## src/rtl/pacman_pkg.sv

```systemverilog
`default_nettype none
// =============================================================================
// pacman_pkg : shared direction codes, maze geometry and wall map.
// Revision   : 1.0
// =============================================================================
package pacman_pkg;

    // One-hot {up,down,left,right}; zero means no direction / stopped.
    localparam logic [3:0] DIR_NONE  = 4'b0000;
    localparam logic [3:0] DIR_UP    = 4'b1000;
    localparam logic [3:0] DIR_DOWN  = 4'b0100;
    localparam logic [3:0] DIR_LEFT  = 4'b0010;
    localparam logic [3:0] DIR_RIGHT = 4'b0001;

    localparam int MAZE_ROWS = 8;
    localparam int MAZE_COLS = 8;

    // Bit index row*8+col, cell (0,0) is bit 0 of this [0:63] vector (the MSB).
    localparam logic [0:63] DEFAULT_WALL_MAP = 64'hFF87B781BDBD81FF;

    typedef enum logic [0:0] {
        ST_IDLE = 1'b0,
        ST_MOVE = 1'b1
    } mover_state_e;

    function automatic logic [3:0] opposite_dir(input logic [3:0] dir);
        case (dir)
            DIR_UP:    opposite_dir = DIR_DOWN;
            DIR_DOWN:  opposite_dir = DIR_UP;
            DIR_LEFT:  opposite_dir = DIR_RIGHT;
            DIR_RIGHT: opposite_dir = DIR_LEFT;
            default:   opposite_dir = DIR_NONE;
        endcase
    endfunction

endpackage
`default_nettype wire

```

## src/rtl/pacman_mover_wall_lookup.sv

```systemverilog
`default_nettype none
// =============================================================================
// maze_wall_lookup : reports whether the neighbour cell in a direction is a wall.
// Revision         : 1.0
// =============================================================================
module maze_wall_lookup
    import pacman_pkg::*;
#(
    parameter logic [0:63] WALL_MAP = DEFAULT_WALL_MAP
) (
    input  logic [2:0] row,
    input  logic [2:0] col,
    input  logic [3:0] direction,
    output logic       blocked
);

    logic [2:0] nrow;
    logic [2:0] ncol;
    logic       in_bounds;

    always_comb begin
        nrow      = row;
        ncol      = col;
        in_bounds = 1'b0;
        case (direction)
            DIR_UP: if (row != 3'd0) begin
                nrow      = row - 3'd1;
                in_bounds = 1'b1;
            end
            DIR_DOWN: if (row != 3'(MAZE_ROWS - 1)) begin
                nrow      = row + 3'd1;
                in_bounds = 1'b1;
            end
            DIR_LEFT: if (col != 3'd0) begin
                ncol      = col - 3'd1;
                in_bounds = 1'b1;
            end
            DIR_RIGHT: if (col != 3'(MAZE_COLS - 1)) begin
                ncol      = col + 3'd1;
                in_bounds = 1'b1;
            end
            default: in_bounds = 1'b0;
        endcase
        // No direction or off-grid neighbour both read as blocked.
        blocked = in_bounds ? WALL_MAP[{nrow, ncol}] : 1'b1;
    end

endmodule
`default_nettype wire

```

## src/rtl/pacman_mover.sv

```systemverilog
`default_nettype none
// =============================================================================
// pacman_mover : Pac-Man position/heading register with buffered turn requests.
// Revision     : 1.0
// =============================================================================
module pacman_mover
    import pacman_pkg::*;
#(
    parameter int          CELL_PX   = 32,
    parameter int          STEP_PX   = 2,
    parameter int          ORIGIN_X  = 192,
    parameter int          ORIGIN_Y  = 112,
    parameter int          START_ROW = 1,
    parameter int          START_COL = 1,
    parameter logic [0:63] WALL_MAP  = DEFAULT_WALL_MAP
) (
    input  logic       clk,
    input  logic       rst_n,
    input  logic       move_tick,
    input  logic       game_en,
    input  logic [3:0] dir_req,
    output logic [9:0] pm_xpos,
    output logic [9:0] pm_ypos,
    output logic [3:0] pm_direction,
    output logic [2:0] pm_row,
    output logic [2:0] pm_col,
    output logic       at_centre
);

    localparam logic [9:0] CELL_W  = 10'(CELL_PX);
    localparam logic [9:0] HALF_W  = 10'(CELL_PX / 2);
    localparam logic [9:0] STEP_W  = 10'(STEP_PX);
    localparam logic [9:0] ORG_X_W = 10'(ORIGIN_X);
    localparam logic [9:0] ORG_Y_W = 10'(ORIGIN_Y);
    localparam logic [9:0] RESET_X = 10'(ORIGIN_X + START_COL * CELL_PX + CELL_PX / 2);
    localparam logic [9:0] RESET_Y = 10'(ORIGIN_Y + START_ROW * CELL_PX + CELL_PX / 2);

    logic [9:0]   xpos_q, xpos_d;
    logic [9:0]   ypos_q, ypos_d;
    logic [3:0]   dir_q, dir_d;
    logic [3:0]   pending_q, pending_d;
    mover_state_e state_q, state_d;

    logic [9:0] x_off;
    logic [9:0] y_off;
    logic       centre;
    logic       pend_blocked;
    logic       cur_blocked;
    logic       req_valid;
    logic       step;

    assign x_off     = xpos_q - ORG_X_W;
    assign y_off     = ypos_q - ORG_Y_W;
    assign pm_col    = 3'(x_off / CELL_W);
    assign pm_row    = 3'(y_off / CELL_W);
    assign centre    = ((x_off % CELL_W) == HALF_W) && ((y_off % CELL_W) == HALF_W);
    assign at_centre = centre;

    assign pm_xpos      = xpos_q;
    assign pm_ypos      = ypos_q;
    assign pm_direction = dir_q;

    // Exactly one bit set: non-zero and no second bit left after clearing the lowest.
    assign req_valid = (dir_req != DIR_NONE) && ((dir_req & (dir_req - 4'd1)) == 4'd0);

    maze_wall_lookup #(.WALL_MAP(WALL_MAP)) u_pend_lookup (
        .row       (pm_row),
        .col       (pm_col),
        .direction (pending_q),
        .blocked   (pend_blocked)
    );

    maze_wall_lookup #(.WALL_MAP(WALL_MAP)) u_cur_lookup (
        .row       (pm_row),
        .col       (pm_col),
        .direction (dir_q),
        .blocked   (cur_blocked)
    );

    always_comb begin
        state_d   = state_q;
        dir_d     = dir_q;
        pending_d = pending_q;
        xpos_d    = xpos_q;
        ypos_d    = ypos_q;
        step      = 1'b0;

        if (move_tick && game_en) begin
            case (state_q)
                ST_IDLE: begin
                    if (!pend_blocked) begin
                        dir_d     = pending_q;
                        pending_d = DIR_NONE;
                        state_d   = ST_MOVE;
                        step      = 1'b1;
                    end
                end
                ST_MOVE: begin
                    if (centre) begin
                        if (!pend_blocked) begin
                            dir_d     = pending_q;
                            pending_d = DIR_NONE;
                            step      = 1'b1;
                        end else if (!cur_blocked) begin
                            step = 1'b1;
                        end else begin
                            dir_d   = DIR_NONE;
                            state_d = ST_IDLE;
                        end
                    end else begin
                        // Between centres only an exact reversal may be taken early.
                        if ((pending_q != DIR_NONE) && (pending_q == opposite_dir(dir_q))) begin
                            dir_d     = pending_q;
                            pending_d = DIR_NONE;
                        end
                        step = 1'b1;
                    end
                end
                default: state_d = ST_IDLE;
            endcase
        end

        // A fresh request wins over the clear caused by adoption in the same cycle.
        if (req_valid) begin
            pending_d = dir_req;
        end

        if (step) begin
            case (dir_d)
                DIR_UP:    ypos_d = ypos_q - STEP_W;
                DIR_DOWN:  ypos_d = ypos_q + STEP_W;
                DIR_LEFT:  xpos_d = xpos_q - STEP_W;
                DIR_RIGHT: xpos_d = xpos_q + STEP_W;
                default:   xpos_d = xpos_q;
            endcase
        end
    end

    always_ff @(posedge clk or negedge rst_n) begin
        if (!rst_n) begin
            xpos_q    <= RESET_X;
            ypos_q    <= RESET_Y;
            dir_q     <= DIR_NONE;
            pending_q <= DIR_NONE;
            state_q   <= ST_IDLE;
        end else begin
            xpos_q    <= xpos_d;
            ypos_q    <= ypos_d;
            dir_q     <= dir_d;
            pending_q <= pending_d;
            state_q   <= state_d;
        end
    end

endmodule
`default_nettype wire

```

## config.mk

```make
export PLATFORM = asap7
export DESIGN_NAME = pacman_mover
export DESIGN_NICKNAME = d
export VERILOG_FILES = /design/src/rtl/pacman_pkg.sv /design/src/rtl/pacman_mover_wall_lookup.sv /design/src/rtl/pacman_mover.sv
export SDC_FILE = /design/constraint.sdc
export NUM_CORES = 1
export LEC_CHECK = 0
export BUFFER_PORTS_ARGS = -buffer_cell BUFx4_ASAP7_75t_R
export CAP_MARGIN = 25
export CELL_PAD_IN_SITES_DETAIL_PLACEMENT = 1
export CELL_PAD_IN_SITES_GLOBAL_PLACEMENT = 1
export CORE_AREA = 2 2 9.8 15.8
export CORNER = BC
export DETAILED_ROUTE_END_ITERATION = 10
export DIE_AREA = 0 0 11.8 17.8
export MAX_ROUTING_LAYER = M5
export PLACE_DENSITY_LB_ADDON = 0.25
export SYNTH_ARGS = -nofsm -noshare
export SYNTH_HDL_FRONTEND = slang
export SYNTH_HIERARCHICAL = 1
export SYNTH_MINIMUM_KEEP_SIZE = 0
export SYNTH_SLANG_ARGS = --single-unit
```

## constraint.sdc

```tcl
# times in ps, capacitances in fF
create_clock -name clk -period 670 [get_ports clk]
set_input_delay 100.5 -clock clk [delete_from_list [all_inputs] [get_ports clk]]
set_output_delay 100.5 -clock clk [all_outputs]
set_load 2 [all_outputs]
```

==> flow_summary.json, run 1 <==
{
  "outcome": "finished, final reports clean",
  "synthDominantCellAreaShare": 0.210,
  "synth_commonest_cells": "54 x INVx1, 32 x AO21x1, 27 x DFFASRHQNx1, 23 x XNOR2x2, 20 x OR4x1",
  "clockRootBuffer": "BUFx4",
  "cp_max_fo": 20,
  "ios": 39,
  "syn_area_um2": 48.8,
  "seqCellArea_um2": 10.2,
  "setup.worst_path.start_class": "flop",
  "reg2reg_from": "pm_ypos[4]$_DFFE_PN0P_",
  "synth-seq-area-share": 0.210,
  "grt_start_max_net_pins": 28,
  "rsz0062_at_grt": "false",
  "reg2reg_depth": 18,
  "fin_crit_sh": 0.884,
  "drt_iter0_drc": 119,
  "stdcell_count": 546,
  "core_um2": 104,
  "initial_core_util": 0.468,
  "viasPerCell": 6.89,
  "die_x_um": 11.8,
  "tightest_slew_ps": 93.0,
  "synth_fa_ha_area_frac": 0.00837,
  "wl_um": 1140,
  "finalSetupTns_ps": 0,
  "synth_cell_type_count": 47,
  "cp.required_ps": 702,
  "cts_buffers": 3,
  "clk_pin_slew_worst_paths_ps": 22,
  "critPathSlowestCell": "DFFASRHQNx1",
  "fillers": 809,
  "synth_area_leaders": "DFFASRHQNx1 21%, XNOR2x2 7.6%, AO21x1 5.7%",
  "cts.path.max_buffers": 2,
  "rrSetupSlack_ps": 78,
  "cp_cell_sequence": "INVx1 > AO21x1 > AND2x2 > AND2x2 > AO32x1 > NOR3x1 > OR3x1 > OA211x2 > OR4x1 > OA211x2 > AO221x1 > NAND2x1 > OR2x2 > FAx1 > OR4x1 > OR4x1 > AO21x1 > XNOR2x2",
  "synth_comb_area_leader": "simple AND/OR/NAND/NOR gates",
  "p_clk_frac": 0.052,
  "drt_pass1_iterations": 4,
  "yosysWarningCount": 34,
  "multi_input_area_um2": 33.1,
  "wire_per_inst_um": 2.08,
  "p_comb_frac": 0.777,
  "first_global_vias": 3737,
  "ys.flop_type": "DFFASRHQNx1",
  "cp_slowest_stage_delay_ps": 73,
  "gp_congestion": 0.618,
  "hpwl_um": 924,
  "die_height_um": 17.8,
  "rows": 50,
  "crit_path_end_kind": "flop",
  "synth.most_common_cell": "INVx1",
  "vias": 3761,
  "yosys.area_share.simple": 0.310,
  "grt_pass1_wl_um": 1780,
  "clock_latency_ps": 42,
  "p_sw_frac": 0.499,
  "wl_m2_um": 344,
  "finalPower_w": 0.000608,
  "cts.sinks": 27,
  "postCtsSetupBuffers": 0,
  "routed.top_layer": "M5",
  "cpMostUsedCell": "OR4x1",
  "drive_gt1_frac": 0.316,
  "overflow": 0,
  "p_per_area_nw_per_um2": 11200,
  "r2r_end": "pm_ypos[9]$_DFFE_PN0P_",
  "seq_power_share": 0.171,
  "path_class": "reg -> reg",
  "holdPathStages": 2,
  "tritoncts": "built",
  "max_slew_margin": 0.709,
  "wl_m3_um": 696,
  "skew_ps": 2.71,
  "synthArstFlopShare": 1.00,
  "drc": 0,
  "synth_area_leader_cell": "DFFASRHQNx1",
  "critPathArrivalTime_ps": 624,
  "grtUsageTotal": 0.0837,
  "internal-power_w": 0.000305,
  "whs_endpoint": "pm_xpos[9]$_DFFE_PN0P_",
  "p_switching_w": 0.000304,
  "drv_cap": 0,
  "cts.hold.buffers_added": 0,
  "diodes": 0,
  "ctsResizeCount": 0,
  "syn_inst": 402,
  "dieArea_um2": 210,
  "worstHoldStart": "pm_xpos[9]$_DFFE_PN0P_",
  "synth_compound_area_frac": 0.260,
  "drv_slew": 0,
  "fin_nets": 457,
  "synth-xor-area-share": 0.0999,
  "period_needed_ps": 592,
  "synth-seq-cells": 27,
  "syn-mean-instance-area_um2": 0.121,
  "irDropWorstVdd_mv": 1.84,
  "final_hold_viol_count": 0,
  "portBuffers": 36,
  "placedCellCount": 542,
  "finalSetupViolCount": 0,
  "whs_ps": 42.8,
  "hp-class": "reg -> reg",
  "synthToLayoutAreaGrowth_pct": 11.8,
  "total_leakage_power_nw": 33.3,
  "routed-wl-m4_um": 56,
  "htree_levels": 1,
  "postRouteAntennaNets": 0,
  "fmax_mhz": 1690
}
## cell type report
cell class	count	area share
clock buffers	3	0.00562
tie cells	29	0.0233
flip-flops and latches	27	0.188
clock inverters	1	0.00160
inverters	60	0.0511
repair buffers	38	0.0706
multi-input cells	288	0.607
well taps	100	0.0535
## layer usage
| metal | up-vias | track usage |
|---|---|---|
| M1 | 1470 | - |
| M3 | 143 | 0.166 |
| M4 | 29 | 0.0125 |
| M5 | 0 | 0.0204 |
| M2 | 2119 | 0.104 |
| M7 | - | - |
| M6 | 0 | - |
## critical path, delay by kind of cell, from the launching register on
| kind | cells | cell delay, ps |
|---|---|---|
| fa+ha+maj | 1 | 36 |
| xor+xnor | 1 | 20 |
| compound gates | 6 | 152 |
| flops | 1 | 73 |
| simple gates | 9 | 262 |
| buf+inv | 1 | 30 |
## logic make-up after synthesis
logic type / count (synthesis)
XOR/XNOR: 30
AND/OR/NAND/NOR: 153
other: 2
flip-flops: 27
buffers and inverters: 85
AO/OA/AOI/OAI: 103
adder cells (fa/ha/maj): 2
## power groups by stage
stage / sequential (W) / combinational [W] / clock, W
global route: 0.000106 / 0.000492 / 0.0000340
CTS: 0.000104 / 0.000474 / 0.0000328
detailed placement: 0.000106 / 0.000473 / 0
floorplan: 0.0000944 / 0.000429 / 0
global placement: 0.000105 / 0.000469 / 0
finish: 0.000104 / 0.000473 / 0.0000319
## flip-flops by register name, summed over array words and instances, names as in the netlist
| name | cells |
|---|---|
| pm_ypos | 9 |
| pm_xpos | 9 |
| pm_direction | 4 |
| state_q | 1 |
| pending_q | 4 |
## metrics by stage
stage	cell area [µm²]	worst slack, ps	utilization
5_1_grt	54.5	60.4	0.523
2_1_floorplan	49.9	125	-
3_3_place_gp	54.1	88.2	0.519
4_1_cts	54.5	79.8	0.523
3_5_place_dp	54.1	83.6	0.519
6_report	54.5	77.8	0.523
## cells in the final DEF (no fill, tap or decap), types with 9 or more instances in the layout
cell type,instances
BUFx4,39
TIEHIx1,27
OA21x2,16
NOR2x1,13
OR2x2,9
XNOR2x2,23
AND2x2,15
OR3x1,19
AND3x1,17
OAI21x1,10
OR4x1,20
AO21x1,32
AND4x1,18
DFFASRHQNx1,27
NAND2x1,17
OA211x2,9
INVx1,54
## how the worst max path moves through the flow
| stage | start | end | slack, ps |
|---|---|---|---|
| 2_1_floorplan | pm_ypos[5]$_DFFE_PN1P_ | pm_ypos[9]$_DFFE_PN0P_ | 125 |
| 3_3_place_gp | pm_ypos[4]$_DFFE_PN0P_ | pm_ypos[9]$_DFFE_PN0P_ | 88 |
| 3_5_place_dp | pm_ypos[4]$_DFFE_PN0P_ | pm_ypos[9]$_DFFE_PN0P_ | 84 |
| 4_1_cts | pm_ypos[4]$_DFFE_PN0P_ | pm_ypos[9]$_DFFE_PN0P_ | 80 |
| 5_1_grt | pm_ypos[4]$_DFFE_PN0P_ | pm_ypos[9]$_DFFE_PN0P_ | 60 |
| 6_report | pm_ypos[4]$_DFFE_PN0P_ | pm_ypos[9]$_DFFE_PN0P_ | 78 |
No activity file was read; power rests on OpenSTA's default activity.
==> inputs of run 2 (changes only) <==
- ABC_AREA: default -> 1
- CORE_AREA: 2 2 9.8 15.8 -> 2 2 10.9 17.7
- DIE_AREA: 0 0 11.8 17.8 -> 0 0 12.9 19.7
- PLACE_DENSITY: default -> 0.83
- PLACE_DENSITY_LB_ADDON: 0.25 -> default
==> flow_summary.json, run 2 <==
{
  "tritoncts": "built",
  "top_usage_layer": "M3",
  "hpwl_um": 1260,
  "cts.path.max_buffers": 2,
  "grtUsageTotal": 0.0928,
  "viasPerCell": 6.30,
  "path_class": "reg -> reg",
  "drt_iter0_drc": 66,
  "ys.flop_type": "DFFASRHQNx1",
  "fillers": 1010,
  "drv_cap": 0,
  "wire_per_inst_um": 1.98,
  "period_needed_ps": 576,
  "clock_latency_ps": 42,
  "synthToLayoutAreaGrowth_pct": 11.3,
  "yosysWarningCount": 34,
  "drv_slew": 0,
  "internal-power_w": 0.000461,
  "finalSetupViolCount": 0,
  "cp.required_ps": 701,
  "fmax_mhz": 1730,
  "final_hold_viol_count": 0,
  "final_util": 0.533,
  "syn-mean-instance-area_um2": 0.116,
  "drc": 0,
  "use_m2": 0.116,
  "htree_levels": 1,
  "portBuffers": 36,
  "total_leakage_power_nw": 42.9,
  "fin_nets": 625,
  "gp_congestion": 0.596,
  "cts.sinks": 27,
  "drt_pass1_iterations": 4,
  "max_slew_margin": 0.634,
  "grt_start_max_net_pins": 28,
  "synth_area_leaders": "DFFASRHQNx1 16%, OAI21x1 11%, NAND2x1 11%",
  "seqCellArea_um2": 10.2,
  "rrSetupSlack_ps": 94,
  "p_sw_frac": 0.600,
  "seq_power_share": 0.111,
  "hp-class": "reg -> reg",
  "synth.most_common_cell": "NAND2x1",
  "rows": 57,
  "synth_area_leader_cell": "DFFASRHQNx1",
  "grtUsagem3": 0.190,
  "drive_gt1_frac": 0.272,
  "p_comb_frac": 0.860,
  "p_per_area_nw_per_um2": 16000,
  "layout_commonest_cell": "NAND2x1",
  "setup.worst_path.start_class": "flop",
  "ios": 39,
  "overflow": 0,
  "finalPower_w": 0.00115,
  "p_clk_frac": 0.028,
  "grt_pass1_wl_um": 2370,
  "critPathArrivalTime_ps": 607,
  "finalSetupTns_ps": 0,
  "postRouteAntennaNets": 0,
  "fin_crit_sh": 0.860,
  "p_switching_w": 0.000692,
  "core_um2": 135,
  "synth_cell_type_count": 36,
  "rsz0062_at_grt": "false",
  "skew_ps": 2.49,
  "cp_max_fo": 12,
  "dieArea_um2": 254,
  "vias": 4586,
  "first_global_vias": 4810,
  "diodes": 0,
  "reg2reg_depth": 27,
  "crit_path_end_kind": "flop",
  "tightest_slew_ps": 117,
  "ctsResizeCount": 0,
  "cts.hold.buffers_added": 0,
  "outcome": "finished, final reports clean",
  "postCtsSetupBuffers": 0,
  "final_cell_mix": "78 x NAND2x1, 65 x INVx1, 63 x OAI21x1, 62 x NOR2x1, 43 x AOI21x1",
  "clk_pin_slew_worst_paths_ps": 22,
  "irDropWorstVdd_mv": 3.55,
  "wl_um": 1440,
  "holdPathStages": 1,
  "synth_commonest_cells": "78 x NAND2x1, 65 x INVx1, 63 x OAI21x1, 62 x NOR2x1, 43 x AOI21x1",
  "synthDominantCellAreaShare": 0.158,
  "die_x_um": 12.9,
  "syn_area_um2": 64.8,
  "initial_core_util": 0.479,
  "multi_input_area_um2": 48.4,
  "clockRootBuffer": "BUFx4",
  "cts_buffers": 3,
  "synthArstFlopShare": 1.00,
  "synth-seq-area-share": 0.158,
  "die_height_um": 19.7,
  "synth-seq-cells": 27,
  "syn_inst": 558,
  "use_m4": 0.0140
}
## run 2: cell count changes after synthesis, sizes merged, moves of 23 or more
cell and delta:
AOI21 +37, INV +31, NAND2 +88, NOR2 +75, OAI21 +53, OR4 -23
XNOR2 -24, XOR2 +24
## run 2: logic make-up after synthesis
kind of cell,count (synthesis),synth area share
simple gates,231,0.384
compound gates,162,0.280
buf+inv,104,0.0947
xor+xnor,30,0.0753
flops,27,0.158
fa+ha+maj,2,0.00630
other cells,2,0.00135
## run 2: power groups by stage
stage | logic [W] | clock network [W] | registers (W)
detailed placement | 0.000996 | 0 | 0.000131
global route | 0.00104 | 0.0000348 | 0.000131
floorplan | 0.000876 | 0 | 0.000116
global placement | 0.000980 | 0 | 0.000129
CTS | 0.000999 | 0.0000334 | 0.000129
finish | 0.000992 | 0.0000325 | 0.000128
## run 2: area by class of cell
cell class                      instances  area share
Inverter                               91      0.0655
Timing Repair Buffer                   38      0.0534
Multi-Input combinational cell        425       0.670
Tie cell                               29      0.0176
Clock buffer                            4     0.00525
Sequential cell                        27       0.142
Tap cell                              114      0.0461
## run 2: path summary, 6_finish.rpt
check / start / endpoint
worst min register to register: pm_xpos[5]$_DFFE_PN1P_ / pm_xpos[5]$_DFFE_PN1P_
worst max-delay path: pm_ypos[4]$_DFFE_PN0P_ / pm_ypos[8]$_DFFE_PN0P_
worst min-delay path: pm_xpos[5]$_DFFE_PN1P_ / pm_xpos[5]$_DFFE_PN1P_
min in group asynchronous: rst_n / pm_ypos[8]$_DFFE_PN0P_
worst max register to register: pm_ypos[4]$_DFFE_PN0P_ / pm_ypos[8]$_DFFE_PN0P_
max in group asynchronous: rst_n / pm_xpos[5]$_DFFE_PN1P_
## run 2: layer usage
metal | wire length (µm) | part of all wire
M2 | 408 | 0.28
M3 | 925 | 0.64
M4 | 74 | 0.051
M5 | 32 | 0.022
M6 | 0 | 0
M7 | 0 | 0
## run 2: worst max-delay path, cell delays in order (launching register included)
cell	delay [ps]
DFFASRHQNx1	72
NOR2x1	25
XOR2x2	40
NOR2x1	22
AO21x1	21
NAND2x1	13
NAND2x1	9
NOR2x1	16
NAND2x1	10
AOI21x1	12
NOR2x1	9
NAND2x1	15
NAND2x2	11
INVx1	25
AO21x1	21
INVx1	15
AOI22x1	15
OA21x2	22
INVx1	8
OAI21x1	19
NAND2x1	10
NOR2x1	36
XOR2x2	38
NOR2x1	15
NAND2x1	9
OAI21x1	11
XNOR2x2	27
AOI21x1	9
## run 2: metrics by stage
stage                     hold slack, ps  cell area [µm²]  instances  setup WS [ps]
after floorplan                     46.3             66.0        585            150
after global placement              47.6             71.8        724            105
after detailed placement            48.9             71.8        724           96.5
after CTS                           49.4             72.1        728           92.0
after global routing                51.3             72.1        728           69.3
final                               49.3             72.1        728           93.5
